$ cat config.mk
export PLATFORM = asap7
export DESIGN_NAME = button_events_flat
export DESIGN_NICKNAME = d
export VERILOG_FILES = /design/src/rtl/button_events_pkg.sv /design/src/rtl/button_events_if.sv /design/src/rtl/button_fsm.sv /design/src/rtl/button_events.sv /design/src/flat_wrapper.sv
export SDC_FILE = /design/constraint.sdc
export NUM_CORES = 1
export LEC_CHECK = 0
export BUFFER_PORTS_ARGS = -buffer_cell BUFx4_ASAP7_75t_R
export CORE_MARGIN = 1
export CORE_UTILIZATION = 45
export CORNER = TC
export DETAILED_ROUTE_END_ITERATION = 6
export PLACE_DENSITY_LB_ADDON = 0.15
export SKIP_LAST_GASP = 1
export SLEW_MARGIN = 10
export SYNTH_ARGS = -nofsm -noshare
export SYNTH_HDL_FRONTEND = slang
export SYNTH_SLANG_ARGS = --single-unit
$ cat constraint.sdc
# times in ps, capacitances in fF
create_clock -name clock -period 510 [get_ports clock]
set_input_delay 0 -clock clock [delete_from_list [all_inputs] [get_ports clock]]
set_output_delay 0 -clock clock [all_outputs]
set_load 2 [all_outputs]
$ cat src/rtl/button_events_pkg.sv
// Shared constants for the four-button event decoder: state encoding,
// default timing and small helpers used by the top level and per-button FSMs.
package button_events_pkg;

   localparam int unsigned NUM_BTN           = 4;
   localparam int unsigned DEF_LONG_CYCLES   = 50_000_000;
   localparam int unsigned DEF_REPEAT_CYCLES = 10_000_000;

   localparam logic [1:0] ST_IDLE    = 2'd0;
   localparam logic [1:0] ST_PRESSED = 2'd1;
   localparam logic [1:0] ST_LONG    = 2'd2;

   // Hold counter only has to reach the larger terminal count minus one.
   function automatic int unsigned cnt_width(input int unsigned long_c,
                                             input int unsigned repeat_c);
      int unsigned m;
      m = (long_c > repeat_c) ? long_c : repeat_c;
      return (m < 2) ? 1 : $clog2(m);
   endfunction

   function automatic logic [1:0] lowest_index(input logic [NUM_BTN-1:0] v);
      logic [1:0] idx;
      idx = '0;
      for (int i = NUM_BTN - 1; i >= 0; i--) begin
         if (v[i]) idx = 2'(i);
      end
      return idx;
   endfunction

endpackage

$ cat src/rtl/button_events_if.sv
// Button-level bundle: debounced levels in, per-button event pulses and
// key-code report out. The producer of fb uses master, the decoder slave.
interface button_events_if;
   import button_events_pkg::*;

   logic [NUM_BTN-1:0] fb;
   logic [NUM_BTN-1:0] press;
   logic [NUM_BTN-1:0] release_ev;
   logic [NUM_BTN-1:0] long_press;
   logic [NUM_BTN-1:0] repeat_ev;
   logic [NUM_BTN-1:0] held;
   logic [1:0]         key_code;
   logic               key_valid;

   modport master (
      output fb,
      input  press, release_ev, long_press, repeat_ev, held, key_code, key_valid
   );

   modport slave (
      input  fb,
      output press, release_ev, long_press, repeat_ev, held, key_code, key_valid
   );

endinterface

$ cat src/rtl/button_fsm.sv
// One button: IDLE/PRESSED/LONG state machine with a shared hold counter that
// times the long-press and then the auto-repeat interval.
module button_fsm
   import button_events_pkg::*;
#(
   parameter int unsigned LONG_CYCLES   = DEF_LONG_CYCLES,
   parameter int unsigned REPEAT_CYCLES = DEF_REPEAT_CYCLES
) (
   input  logic clock,
   input  logic reset_n,
   input  logic pressed,
   output logic press,
   output logic release_ev,
   output logic long_press,
   output logic repeat_ev,
   output logic held
);

   localparam int unsigned    CW      = cnt_width(LONG_CYCLES, REPEAT_CYCLES);
   localparam logic [CW-1:0]  LONG_TC = CW'(LONG_CYCLES - 1);
   localparam logic [CW-1:0]  REP_TC  = CW'(REPEAT_CYCLES - 1);

   logic [1:0]    state_q, state_d;
   logic [CW-1:0] cnt_q, cnt_d;
   logic          press_q, press_d;
   logic          release_q, release_d;
   logic          long_q, long_d;
   logic          repeat_q, repeat_d;
   logic          held_q;

   always_comb begin
      // NOTE: every output of this block gets a default first so no path
      // leaves a value unassigned, which would infer a latch.
      state_d   = state_q;
      cnt_d     = cnt_q;
      press_d   = 1'b0;
      release_d = 1'b0;
      long_d    = 1'b0;
      repeat_d  = 1'b0;
      case (state_q)
         ST_IDLE: begin
            if (pressed) begin
               state_d = ST_PRESSED;
               press_d = 1'b1;
               cnt_d   = '0;
            end
         end
         ST_PRESSED: begin
            // Release is tested first so it wins over a coincident terminal count.
            if (!pressed) begin
               state_d   = ST_IDLE;
               release_d = 1'b1;
               cnt_d     = '0;
            end else if (cnt_q == LONG_TC) begin
               state_d = ST_LONG;
               long_d  = 1'b1;
               cnt_d   = '0;
            end else begin
               cnt_d = cnt_q + 1'b1;
            end
         end
         ST_LONG: begin
            if (!pressed) begin
               state_d   = ST_IDLE;
               release_d = 1'b1;
               cnt_d     = '0;
            end else if (cnt_q == REP_TC) begin
               repeat_d = 1'b1;
               cnt_d    = '0;
            end else begin
               cnt_d = cnt_q + 1'b1;
            end
         end
         default: begin
            state_d = ST_IDLE;
            cnt_d   = '0;
         end
      endcase
   end

   always_ff @(posedge clock or negedge reset_n) begin
      if (!reset_n) begin
         state_q   <= ST_IDLE;
         cnt_q     <= '0;
         press_q   <= 1'b0;
         release_q <= 1'b0;
         long_q    <= 1'b0;
         repeat_q  <= 1'b0;
         held_q    <= 1'b0;
      end else begin
         // NOTE: non-blocking assignments here so all state updates see the
         // pre-edge values regardless of statement order.
         state_q   <= state_d;
         cnt_q     <= cnt_d;
         press_q   <= press_d;
         release_q <= release_d;
         long_q    <= long_d;
         repeat_q  <= repeat_d;
         held_q    <= (state_d != ST_IDLE);
      end
   end

   assign press      = press_q;
   assign release_ev = release_q;
   assign long_press = long_q;
   assign repeat_ev  = repeat_q;
   assign held       = held_q;

endmodule

$ cat src/rtl/button_events.sv
// Four-button event decoder: registers the debounced levels once, runs one
// independent FSM per button and reports the most recently pressed key.
module button_events
   import button_events_pkg::*;
#(
   parameter int unsigned LONG_CYCLES   = DEF_LONG_CYCLES,
   parameter int unsigned REPEAT_CYCLES = DEF_REPEAT_CYCLES,
   parameter bit          ACTIVE_LOW    = 1'b1
) (
   input  logic            clock,
   input  logic            reset_n,
   button_events_if.slave  bus
);

   logic [NUM_BTN-1:0] pressed_q;
   logic [NUM_BTN-1:0] press_w, release_w, long_w, repeat_w, held_w;
   logic [NUM_BTN-1:0] press_evt;
   logic [1:0]         key_code_q;
   logic               key_valid_q;

   // Reset value 0 means "not pressed" whatever the input polarity, so a key
   // already down at reset release still produces a press event.
   always_ff @(posedge clock or negedge reset_n) begin
      if (!reset_n) pressed_q <= '0;
      else          pressed_q <= bus.fb ^ {NUM_BTN{ACTIVE_LOW}};
   end

   for (genvar i = 0; i < NUM_BTN; i++) begin : g_btn
      button_fsm #(
         .LONG_CYCLES   (LONG_CYCLES),
         .REPEAT_CYCLES (REPEAT_CYCLES)
      ) u_fsm (
         .clock      (clock),
         .reset_n    (reset_n),
         .pressed    (pressed_q[i]),
         .press      (press_w[i]),
         .release_ev (release_w[i]),
         .long_press (long_w[i]),
         .repeat_ev  (repeat_w[i]),
         .held       (held_w[i])
      );
   end

   // An FSM leaves IDLE exactly when it sees pressed while not yet held, so
   // this predicts the press pulses that the FSMs register on the same edge.
   assign press_evt = pressed_q & ~held_w;

   always_ff @(posedge clock or negedge reset_n) begin
      if (!reset_n) begin
         key_code_q  <= '0;
         key_valid_q <= 1'b0;
      end else begin
         key_valid_q <= |press_evt;
         if (|press_evt) key_code_q <= lowest_index(press_evt);
      end
   end

   assign bus.press      = press_w;
   assign bus.release_ev = release_w;
   assign bus.long_press = long_w;
   assign bus.repeat_ev  = repeat_w;
   assign bus.held       = held_w;
   assign bus.key_code   = key_code_q;
   assign bus.key_valid  = key_valid_q;

endmodule

$ cat src/flat_wrapper.sv
// flat-port wrapper written by rule: the top's interface ports become plain ports
module button_events_flat import button_events_pkg::*;
#(
   parameter int unsigned LONG_CYCLES   = DEF_LONG_CYCLES,
   parameter int unsigned REPEAT_CYCLES = DEF_REPEAT_CYCLES,
   parameter bit          ACTIVE_LOW    = 1'b1
)
  (clock, reset_n, bus_fb, bus_press, bus_release_ev, bus_long_press, bus_repeat_ev, bus_held, bus_key_code, bus_key_valid);
  button_events_if bus_i ();
  input  logic clock;
  input  logic reset_n;
  input wire logic [$bits(bus_i.fb)-1:0] bus_fb;
  output wire logic [$bits(bus_i.press)-1:0] bus_press;
  output wire logic [$bits(bus_i.release_ev)-1:0] bus_release_ev;
  output wire logic [$bits(bus_i.long_press)-1:0] bus_long_press;
  output wire logic [$bits(bus_i.repeat_ev)-1:0] bus_repeat_ev;
  output wire logic [$bits(bus_i.held)-1:0] bus_held;
  output wire logic [$bits(bus_i.key_code)-1:0] bus_key_code;
  output wire logic [$bits(bus_i.key_valid)-1:0] bus_key_valid;
  assign bus_i.fb = bus_fb;
  assign bus_press = bus_i.press;
  assign bus_release_ev = bus_i.release_ev;
  assign bus_long_press = bus_i.long_press;
  assign bus_repeat_ev = bus_i.repeat_ev;
  assign bus_held = bus_i.held;
  assign bus_key_code = bus_i.key_code;
  assign bus_key_valid = bus_i.key_valid;
  button_events #(.LONG_CYCLES(LONG_CYCLES), .REPEAT_CYCLES(REPEAT_CYCLES), .ACTIVE_LOW(ACTIVE_LOW)) u_core (.clock(clock), .reset_n(reset_n), .bus(bus_i));
endmodule
==> metrics.txt, run 1 <==
slowest stage cell, crit path=AO221x1; Synth area leaders=DFFASRHQNx1 51%, AND3x1 6.9%, OR3x1 4.6%; PortBufs=28; via count=6784; 1st-pass router iterations=4; Mapped Area=~100 um2; setup TNS=0 ps; Mapped Cells=700; storage element area=52.7 um2; synth cell count leaders=139 x DFFASRHQNx1, 82 x AND3x1, 80 x INVx1; Sink Count=between 100 and 150; status=completed; fmax=roughly 2400 MHz; total power=602 uW; Remaining Overflow, GRT=0; Pleak=84.6 nW; Mapped Avg Cell Area=0.148 um2; max incr delay on CP=90 ps; Yosys top cell area share=just over 50%; Post-CTS Hold Buffers=25; Tmin final=413 ps; arrival time worst endpoint=approximately 500 ps; Slew HR=between 30% and 40%; H-tree depth=4; CP endpoint kind=flip-flop; CP startpoint kind=flip-flop; maxcap violations=0; starting DRC count in detailed routing=approximately 160; Root Buffer Master=BUFx4; DR vias/cell=a little under 7; asr flop ratio synth=100%; required time of the critical path=585 ps; YS warnings=1; Die ar.=295 um2; TritonCTS buffer count=17; # setup viols final=0; Worst Skew=5.70 ps; dpl hpwl=about 1200 um; peak supply drop=2.59 mV; Worst Path Buf+Inv=0; first-pass GRT wire length=2970 um; post-CTS setup buffers=0; Die W=between 15 and 20 um; crit-path cells=OR5x1 > OR4x2 > OR5x1 > AO221x1 > OA211x2; Max Root-Sink Buffers=2; power per cell area=4970 nW/um2; measured slew at the worst slew-check pin=198 ps; Synth-to-Final Area Change=16.6%; most common cell in the synthesized netlist=DFFASRHQNx1; TritonCTS clock tree=built; most area-hungry cell type in the Yosys netlist=DFFASRHQNx1; delay-heaviest family, CP=compound AO/OA/AOI/OAI gates; Yosys cell types=34; CP Class=reg2reg; #FFs+latches synth=139; DRT Wirelength=about 1800 um; # fillers=1157; clk slew on worst S/H paths=15 ps; class of the worst hold path=in2async; sequential share of the synthesized area=50.8%; vias in the first global route=6377; number of top-level pins=29; CP dominant cell by count=OR5x1; top_reg_cell synth=DFFASRHQNx1; area of the multi-input gates=44.7 um2; Die H=17.2 um; Global Route Usage Sum=between 7 and 8%; WL per Instance=1.78 um; # diodes=0; residual DRC count=0; core area=between 200 and 250 um2; Worst Path Max Fanout=26; RSZ-0062 raised after global routing=no; FP Rows=55; pin count of the biggest net entering global routing=90; routability cong.=0.579; nets=881; max-slew violation count=0; post-route ant nets=0; Tcrit/Tclk final=81.0%; layout cell share with drive strength beyond 1=23.5%; Clock Latency Late Sink=84 ps; Initial Utilization=46.2%; Fin. Hold Viols=0
==> placed cells by master, fill, tap and decap left out, types with 14 or more instances in the layout <==
cell | netlist | layout
INVx1 | 80 | 80
NOR2x1 | 18 | 18
BUFx4 | 0 | 29
XOR2x2 | 24 | 24
DFFASRHQNx1 | 139 | 139
TIEHIx1 | 1 | 139
NAND2x1 | 44 | 44
AND3x1 | 82 | 82
OR4x1 | 33 | 33
AND2x2 | 42 | 42
BUFx2 | 35 | 26
OR5x1 | 14 | 14
OR2x2 | 28 | 28
BUFx10 | 0 | 21
OAI21x1 | 29 | 29
OR3x1 | 54 | 54
==> tightest hold or removal path, cell delays in order <==
cell and delay [ps]:
BUFx2 13, BUFx2 15, BUFx2 15, BUFx4 21, BUFx2 19, BUFx6f 35
==> registers in the layout (all words and copies together) (netlist names) <==
register and flops:
u_core.g_btn.u_fsm.cnt_q 104, u_core.g_btn.u_fsm.release_ev 4, u_core.bus.key_valid 1, u_core.g_btn.u_fsm.state_q 8, u_core.bus.key_code 2, u_core.g_btn.u_fsm.held 4, u_core.g_btn.u_fsm.repeat_ev 4, u_core.pressed_q 4
u_core.g_btn.u_fsm.long_press 4, u_core.g_btn.u_fsm.press 4
==> metal layers <==
layer	routed length [um]	vias up	GRT usage (%)
M6	0	0	0
M7	0	-	0
M1	-	2584	-
M5	22	0	1.49
M4	125	22	2.16
M3	922	320	15.2
M2	711	3858	17.5
==> cell families (layout without fill, tap and decap cells) <==
family          Yosys count  in the layout  synth area share [%]
compound gates           70             70                  7.84
other cells               1            139                0.0421
buf+inv                 118            168                  6.08
flops                   139            139                  50.8
simple gates            338            338                  30.0
xor+xnor                 34             34                  5.27
==> where the power goes <==
group | total, mW | switching, mW | internal [mW] | leakage, nW
Combinational | 0.0527 | 0.0326 | 0.0200 | 56.0
Clock | 0.346 | 0.124 | 0.222 | 8.29
Sequential | 0.203 | 0.00670 | 0.196 | 20.3
==> stage by stage <==
step | hold WS (ps) | instance area, um2 | instances | worst slack, ps | utilization, %
final | 4.65 | 121 | 998 | 96.8 | 53.9
after global routing | 2.53 | 121 | 998 | 83.7 | 53.9
after CTS | 0.467 | 121 | 998 | 97.9 | 53.9
after detailed placement | 16.4 | 113 | 941 | 102 | 50.5
after global placement | 16.6 | 113 | 941 | 106 | 50.5
after floorplan | -21.2 | 110 | 838 | 154 | -
==> layout make-up <==
class	count	share of cell area (%)
Sequential cell	139	43.5
Multi-Input combinational cell	442	37.0
Tie cell	139	5.02
Clock buffer	30	4.61
Timing Repair Buffer	56	4.22
Inverter	80	2.89
Tap cell	110	2.65
Clock inverter	2	0.120
==> path summary, 6_finish.rpt <==
kind,startpoint,end,slack (ps),depth (start not counted)
worst max-delay path,u_core.g_btn[3].u_fsm.cnt_q[0]$_DFFE_PN0P_,u_core.g_btn[3].u_fsm.cnt_q[15]$_DFFE_PN0P_,97,5
worst min-delay path,reset_n,u_core.g_btn[3].u_fsm.cnt_q[22]$_DFFE_PN0P_,5,6
worst max register to register,u_core.g_btn[3].u_fsm.cnt_q[0]$_DFFE_PN0P_,u_core.g_btn[3].u_fsm.cnt_q[15]$_DFFE_PN0P_,97,5
worst min register to register,u_core.g_btn[2].u_fsm.cnt_q[16]$_DFFE_PN0P_,u_core.g_btn[2].u_fsm.cnt_q[16]$_DFFE_PN0P_,68,1
max in group asynchronous,reset_n,u_core.g_btn[0].u_fsm.long_press$_DFF_PN0_,427,6
min in group clock,bus_fb[2],u_core.pressed_q[2]$_DFF_PN0_,5,7
Power figures use the tool's default switching activity.
==> run 2, diff against run 1 <==
--- a/config.mk
+++ b/config.mk
@@ -5,6 +5,7 @@
 export SDC_FILE = /design/constraint.sdc
 export NUM_CORES = 1
 export LEC_CHECK = 0
+export ABC_AREA = 1
 export BUFFER_PORTS_ARGS = -buffer_cell BUFx4_ASAP7_75t_R
 export CORE_MARGIN = 1
 export CORE_UTILIZATION = 45
==> constraint.sdc (replaced) <==
# times in ps, capacitances in fF
create_clock -name clock -period 385 [get_ports clock]
set_input_delay 0 -clock clock [delete_from_list [all_inputs] [get_ports clock]]
set_output_delay 0 -clock clock [all_outputs]
set_load 2 [all_outputs]
==> run 2 against run 1 <==
Synthesized area up 32%. Clock skew rose by 0.50 ps. Die area is 28% higher. Global-route usage rose by 0.33 points. Clock power increased by 24%. Via count increased by 24%. Combinational power grew 120%. Sequential power is 35% higher. Maximum frequency rose by 25%. Synthesized cell count rose by 44%. Worst setup slack got worse by 41 ps. Largest power group unchanged.
==> metrics.txt, run 2 <==
Die ar.=between 300 and 400 um2; fmax=3040 MHz; DP Area=about 150 um2; power per cell area=5290 nW/um2; 1st-pass router iterations=3; Mapped Area=~140 um2; clk slew on worst S/H paths=17 ps; FP Rows=64; setup TNS=0 ps; Placed Cells=1276; CP Launch Point=u_core.g_btn[1].u_fsm.cnt_q[21]$_DFFE_PN0P_; final core utilization=approximately 52%; class of the worst hold path=in2async; TritonCTS clock tree=built; Initial Utilization=a little under half; wl on M2=between 900 and 1000 um; measured slew at the worst slew-check pin=148 ps; vias in the first global route=7992; Pleak=110 nW; first-pass GRT wire length=3850 um; top_reg_cell synth=DFFASRHQNx1; Yosys cell types=37; via count=around 8400; number of top-level pins=29; Sink Count=139; nets=1198; Synth-to-Final Area Change=12.9%; core area=300 um2; Final Instance Area=155 um2; required time of the critical path=between 400 and 500 ps; Die W=19.5 um; max-slew violation count=0; TritonCTS buffer count=17; most frequent cells in the layout=152 x INVx1, 146 x NAND2x1, 139 x DFFASRHQNx1, 139 x TIEHIx1, 117 x NOR2x1; arrival time worst endpoint=390 ps; YS warnings=1; Clock Latency Late Sink=87 ps; Mapped Avg Cell Area=0.136 um2; Worst Skew=6.20 ps; Non-Filler Instances=1333; Max Root-Sink Buffers=2; Tmin final=329 ps; DR vias/cell=6.32; Worst Path Max Fanout=26; Synth area leaders=DFFASRHQNx1 38%, NAND2x1 9.3%, XOR2x2 8.1%; status=completed; Most flops, register=u_core.g_btn.u_fsm.cnt_q; routability cong.=0.542; Tcrit/Tclk final=85.5%; residual DRC count=0; most common cell in the synthesized netlist=INVx1; Fin. Hold Viols=0; Remaining Overflow, GRT=0; most area-hungry cell type in the Yosys netlist=DFFASRHQNx1; WL per Instance=1.72 um; maxcap violations=0; peak supply drop=approximately 2.9 mV; Die H=19.5 um; post-route ant nets=0; Root Buffer Master=BUFx4; # fillers=1690; layout cell share with drive strength beyond 1=21.4%; Critical R2R Launch=u_core.g_btn[1].u_fsm.cnt_q[21]$_DFFE_PN0P_; CP Class=reg2reg; Mapped Cells=between 1000 and 1500; largest registers=u_core.g_btn.u_fsm.cnt_q: 104 flops, u_core.g_btn.u_fsm.state_q: 8 flops; total power=819 uW; #FFs+latches synth=139; M4 Wirelength=132 um; H-tree depth=4; starting DRC count in detailed routing=152; synth cell count leaders=152 x INVx1, 146 x NAND2x1, 139 x DFFASRHQNx1; # setup viols final=0; Slew HR=53.6%; asr flop ratio synth=100%; CP endpoint kind=flip-flop; RSZ-0062 raised after global routing=no; M3 wire len=1150 um; DRT Wirelength=2290 um; post-CTS setup buffers=0; dpl hpwl=1730 um; most common cell after layout, fill and taps aside=INVx1; max reg flops=104; Global Route Usage Sum=between 7 and 8%; # diodes=0; sequential share of the synthesized area=38.4%; pin count of the biggest net entering global routing=60; CP startpoint kind=flip-flop; PortBufs=28; Yosys top cell area share=38.4%; Post-CTS Hold Buffers=25
[run 2: layout make-up]
cell class                 instances  area [um2]  share of cell area [%]
multi-input combinational        672        73.4                    47.4
sequential                       139        52.7                    34.0
inverter                         158        7.09                    4.58
tie                              139        6.08                    3.93
timing repair buffer              65        6.01                    3.88
clock buffer                      20        3.95                    2.55
tap                              128        3.73                    2.41
clock inverter                    12        1.88                    1.22
[run 2: stage by stage]
step	hold slack (ps)	setup slack, ps
global placement	18.3	66.6
detailed placement	18.2	64.2
CTS	1.04	58.0
floorplan	-21.2	101
global route	1.88	43.3
finish	1.93	55.7
[run 2: worst max-delay path, cell delays in order, from the launching register on]
cell and delay (ps):
DFFASRHQNx1 87, NOR2x2 25, NAND3x1 18, NOR2x1 22
NAND2x1 17, NOR2x1 15, AOI21x1 22, NOR2x2 60
AOI21x1 30
[run 2: layer usage]
| layer | share of wire (%) | global-route usage [%] |
|---|---|---|
| M2 | 42 | 18.4 |
| M3 | 50 | 15.8 |
| M4 | 5.8 | 1.78 |
| M5 | 1.4 | 1.67 |
| M6 | 0 | 0 |
| M7 | 0 | 0 |
[run 2: logic make-up (layout without fill, tap and decap cells)]
logic type / Yosys count / count (layout) / synth area share [%]
flip-flops: 139 / 139 / 38.4
AO/OA/AOI/OAI: 144 / 144 / 11.9
buffers and inverters: 198 / 255 / 8.06
XOR/XNOR: 75 / 75 / 8.78
AND/OR/NAND/NOR: 453 / 453 / 32.8
other: 1 / 139 / 0.0319
[run 2: final timing paths]
check / to / cells after the start / slack [ps]
min reg2reg: u_core.g_btn[2].u_fsm.release_ev$_DFF_PN0_ / 1 / 67
min: u_core.g_btn[2].u_fsm.cnt_q[24]$_DFFE_PN0P_ / 6 / 2
max in group asynchronous: u_core.g_btn[0].u_fsm.cnt_q[10]$_DFFE_PN0P_ / 6 / 316
max reg2reg: u_core.g_btn[1].u_fsm.cnt_q[1]$_DFFE_PN0P_ / 8 / 56
max: u_core.g_btn[1].u_fsm.cnt_q[1]$_DFFE_PN0P_ / 8 / 56
min in group clock: u_core.pressed_q[0]$_DFF_PN0_ / 7 / 5
[run 2: where the power goes]
| part | internal (mW) | switching, mW | total, mW | leakage, nW |
|---|---|---|---|---|
| combinational | 0.0349 | 0.0807 | 0.116 | 82.7 |
| sequential | 0.264 | 0.0102 | 0.274 | 20.3 |
| clock | 0.231 | 0.198 | 0.429 | 7.44 |
==> run 3, diff against run 2 <==
--- a/config.mk
+++ b/config.mk
@@ -7,7 +7,7 @@
 export LEC_CHECK = 0
 export ABC_AREA = 1
 export BUFFER_PORTS_ARGS = -buffer_cell BUFx4_ASAP7_75t_R
-export CORE_MARGIN = 1
+export CAP_MARGIN = 15
 export CORE_UTILIZATION = 45
 export CORNER = TC
 export DETAILED_ROUTE_END_ITERATION = 6
==> constraint.sdc (replaced) <==
# times in ps, capacitances in fF
create_clock -name clock -period 395 [get_ports clock]
set_input_delay 0 -clock clock [delete_from_list [all_inputs] [get_ports clock]]
set_output_delay 0 -clock clock [all_outputs]
set_load 2 [all_outputs]
==> run 3 against run 2 <==
The run now ends with hold timing unresolved. Non-clock buffer count decreased by 2. Critical path depth unchanged. Utilization fell by 0.28 points. Sequential power down 3%. Clock skew shrank 0.29 ps. Die area stayed put. Total power fell by 3.3%. First-iteration DRC count decreased by 21%. Wire length fell by 0.31%. Count of clock-buffer cells in the layout grew 1.
==> metrics.txt, run 3 (synthesized netlist as in run 2, its figures left out) <==
Global Route Usage Sum=7.64%; delay-heaviest family, CP=simple AND/OR/NAND/NOR gates; crit-path cells=NOR2x2 > NAND3x1 > NOR2x1 > NAND2x1 > NOR2x1 > AOI21x1 > NOR2x2 > OAI21x1; setup TNS=0 ps; most common cell after layout, fill and taps aside=INVx1; Max Root-Sink Buffers=2; Switch Pwr=270 uW; starting DRC count in detailed routing=120; vias in the first global route=7957; DRT Wirelength=approximately 2300 um; post-route ant nets=0; Tcrit/Tclk final=82.8%; # fillers=1632; via count=8389; internal power=roughly 520 uW; FP Rows=64; Worst Path Buf+Inv=0; residual DRC count=0; CP startpoint kind=flip-flop; FF-to-FF path depth=8; peak supply drop=2.85 mV; 1st-pass router iterations=3; power share of the sequential group=33.8%; Reg-to-Reg End=u_core.g_btn[1].u_fsm.cnt_q[19]$_DFFE_PN0P_; power per cell area=5140 nW/um2; Reg2Reg Setup Slack=68 ps; measured slew at the worst slew-check pin=around 220 ps; Remaining Overflow, GRT=0; Fin. Hold Viols=1; # setup viols final=0; WL per Instance=approximately 1.7 um; Initial Utilization=45.6%; Critical R2R Launch=u_core.g_btn[1].u_fsm.cnt_q[21]$_DFFE_PN0P_; Most flops, register=u_core.g_btn.u_fsm.cnt_q; maxcap violations=0; TritonCTS clock tree=built; pin count of the biggest net entering global routing=94; switching share of total power=34.2%; Die W=19.5 um; Worst Path Max Fanout=26; Pleak=110 nW; # diodes=0; clk slew on worst S/H paths=17 ps; class of the worst hold path=in2async; first-pass GRT wire length=3810 um; post-CTS resize count=0; Synth-to-Final Area Change=12.3%; max incr delay on CP=86 ps; Root Buffer Master=BUFx4; max-slew violation count=0; CP endpoint kind=flip-flop; arrival time worst endpoint=387 ps; largest registers=u_core.g_btn.u_fsm.cnt_q: 104 flops, u_core.g_btn.u_fsm.state_q: 8 flops; Clock power frac=approximately 52%; max reg flops=approximately 100; stages on the worst setup path=8; Tmin final=about 330 ps; layout cell share with drive strength beyond 1=21.2%; routability cong.=0.550; H-tree depth=4; slowest stage cell, crit path=DFFASRHQNx1; DR vias/cell=between 6 and 7; fmax=3060 MHz; number of top-level pins=29; core area=300 um2; CP Class=reg2reg; Clock Latency Late Sink=between 80 and 90 ps; TritonCTS buffer count=17; Die H=19.5 um; RSZ-0062 raised after global routing=no; CP Launch Point=u_core.g_btn[1].u_fsm.cnt_q[21]$_DFFE_PN0P_; Worst Skew=5.91 ps; status=finished with violations; Slew HR=32.1%; dpl hpwl=1690 um; required time of the critical path=between 400 and 500 ps; nets=between 1000 and 1500; PortBufs=28; Die ar.=379 um2; Sink Count=139; worst hold slack=-0.579 ps; most frequent cells in the layout=152 x INVx1, 146 x NAND2x1, 139 x DFFASRHQNx1, 139 x TIEHIx1, 117 x NOR2x1; failing checks=hold timing; logic gate share of total power=14.1%
==> run 3: changes by cell type in the layout (fill, tap and decap cells not counted) <==
cell          delta
CKINVDCx5p33     -1
BUFx8            -1
BUFx6f           -3
BUFx2            +1
BUFx10           +2
CKINVDCx6p67     -1
INVx6            -1
INVx4            +1
==> run 3: final cells by class <==
cell class | count | area (um2) | share of cell area (%)
Timing Repair Buffer | 63 | 5.67 | 3.68
Inverter | 158 | 7.09 | 4.60
Multi-Input combinational cell | 672 | 73.4 | 47.6
Tie cell | 139 | 6.08 | 3.95
Sequential cell | 139 | 52.7 | 34.2
Clock inverter | 10 | 1.18 | 0.767
Clock buffer | 21 | 4.16 | 2.70
Tap cell | 128 | 3.73 | 2.42
==> run 3: repair_timing <==
item / 4_1_cts / 5_1_grt
setup buffers: 0 / 0
endpoints found under the hold margin: 50 / 0
hold buffers: 25 / 0
==> run 3: worst max-delay path by stage <==
stage	to	slack, ps
after global placement	u_core.g_btn[0].u_fsm.cnt_q[14]$_DFFE_PN0P_	76
after detailed placement	u_core.g_btn[0].u_fsm.cnt_q[8]$_DFFE_PN0P_	74
after CTS	u_core.g_btn[1].u_fsm.cnt_q[19]$_DFFE_PN0P_	67
after floorplan	u_core.g_btn[0].u_fsm.cnt_q[10]$_DFFE_PN0P_	111
final	u_core.g_btn[1].u_fsm.cnt_q[19]$_DFFE_PN0P_	68
after global routing	u_core.g_btn[1].u_fsm.cnt_q[19]$_DFFE_PN0P_	52
==> run 3: metal layers <==
| metal | part of all wire, % | track usage, % | routed length (um) |
|---|---|---|---|
| M7 | 0 | 0 | 0 |
| M6 | 0 | 0 | 0 |
| M5 | 1.3 | 1.49 | 29 |
| M4 | 4.8 | 1.92 | 110 |
| M3 | 51 | 15.5 | 1150 |
| M2 | 43 | 18.3 | 988 |
==> run 3: worst register-to-register path: stages (launching register included) <==
cell and delay, ps:
DFFASRHQNx1 86, NOR2x2 26, NAND3x1 18, NOR2x1 21, NAND2x1 17, NOR2x1 15
AOI21x1 22, NOR2x2 62, OAI21x1 33
==> run 3: through the flow <==
| stage | setup WS [ps] | instance area, um2 | power, mW | util (%) | cells |
|---|---|---|---|---|---|
| floorplan | 111 | 143 | 0.365 | - | 1148 |
| global placement | 75.8 | 147 | 0.382 | 48.9 | 1274 |
| detailed placement | 73.8 | 147 | 0.382 | 48.9 | 1274 |
| CTS | 67.5 | 154 | 0.799 | 51.2 | 1330 |
| global route | 52.2 | 154 | 0.819 | 51.2 | 1330 |
| finish | 68.0 | 154 | 0.792 | 51.2 | 1330 |
==> run 3: power groups by stage <==
stage	registers, mW	clock network, mW	logic [mW]
after floorplan	0.273	0	0.0927
after global placement	0.273	0	0.108
after detailed placement	0.274	0	0.109
after CTS	0.268	0.419	0.113
after global routing	0.268	0.432	0.119
final	0.267	0.413	0.111
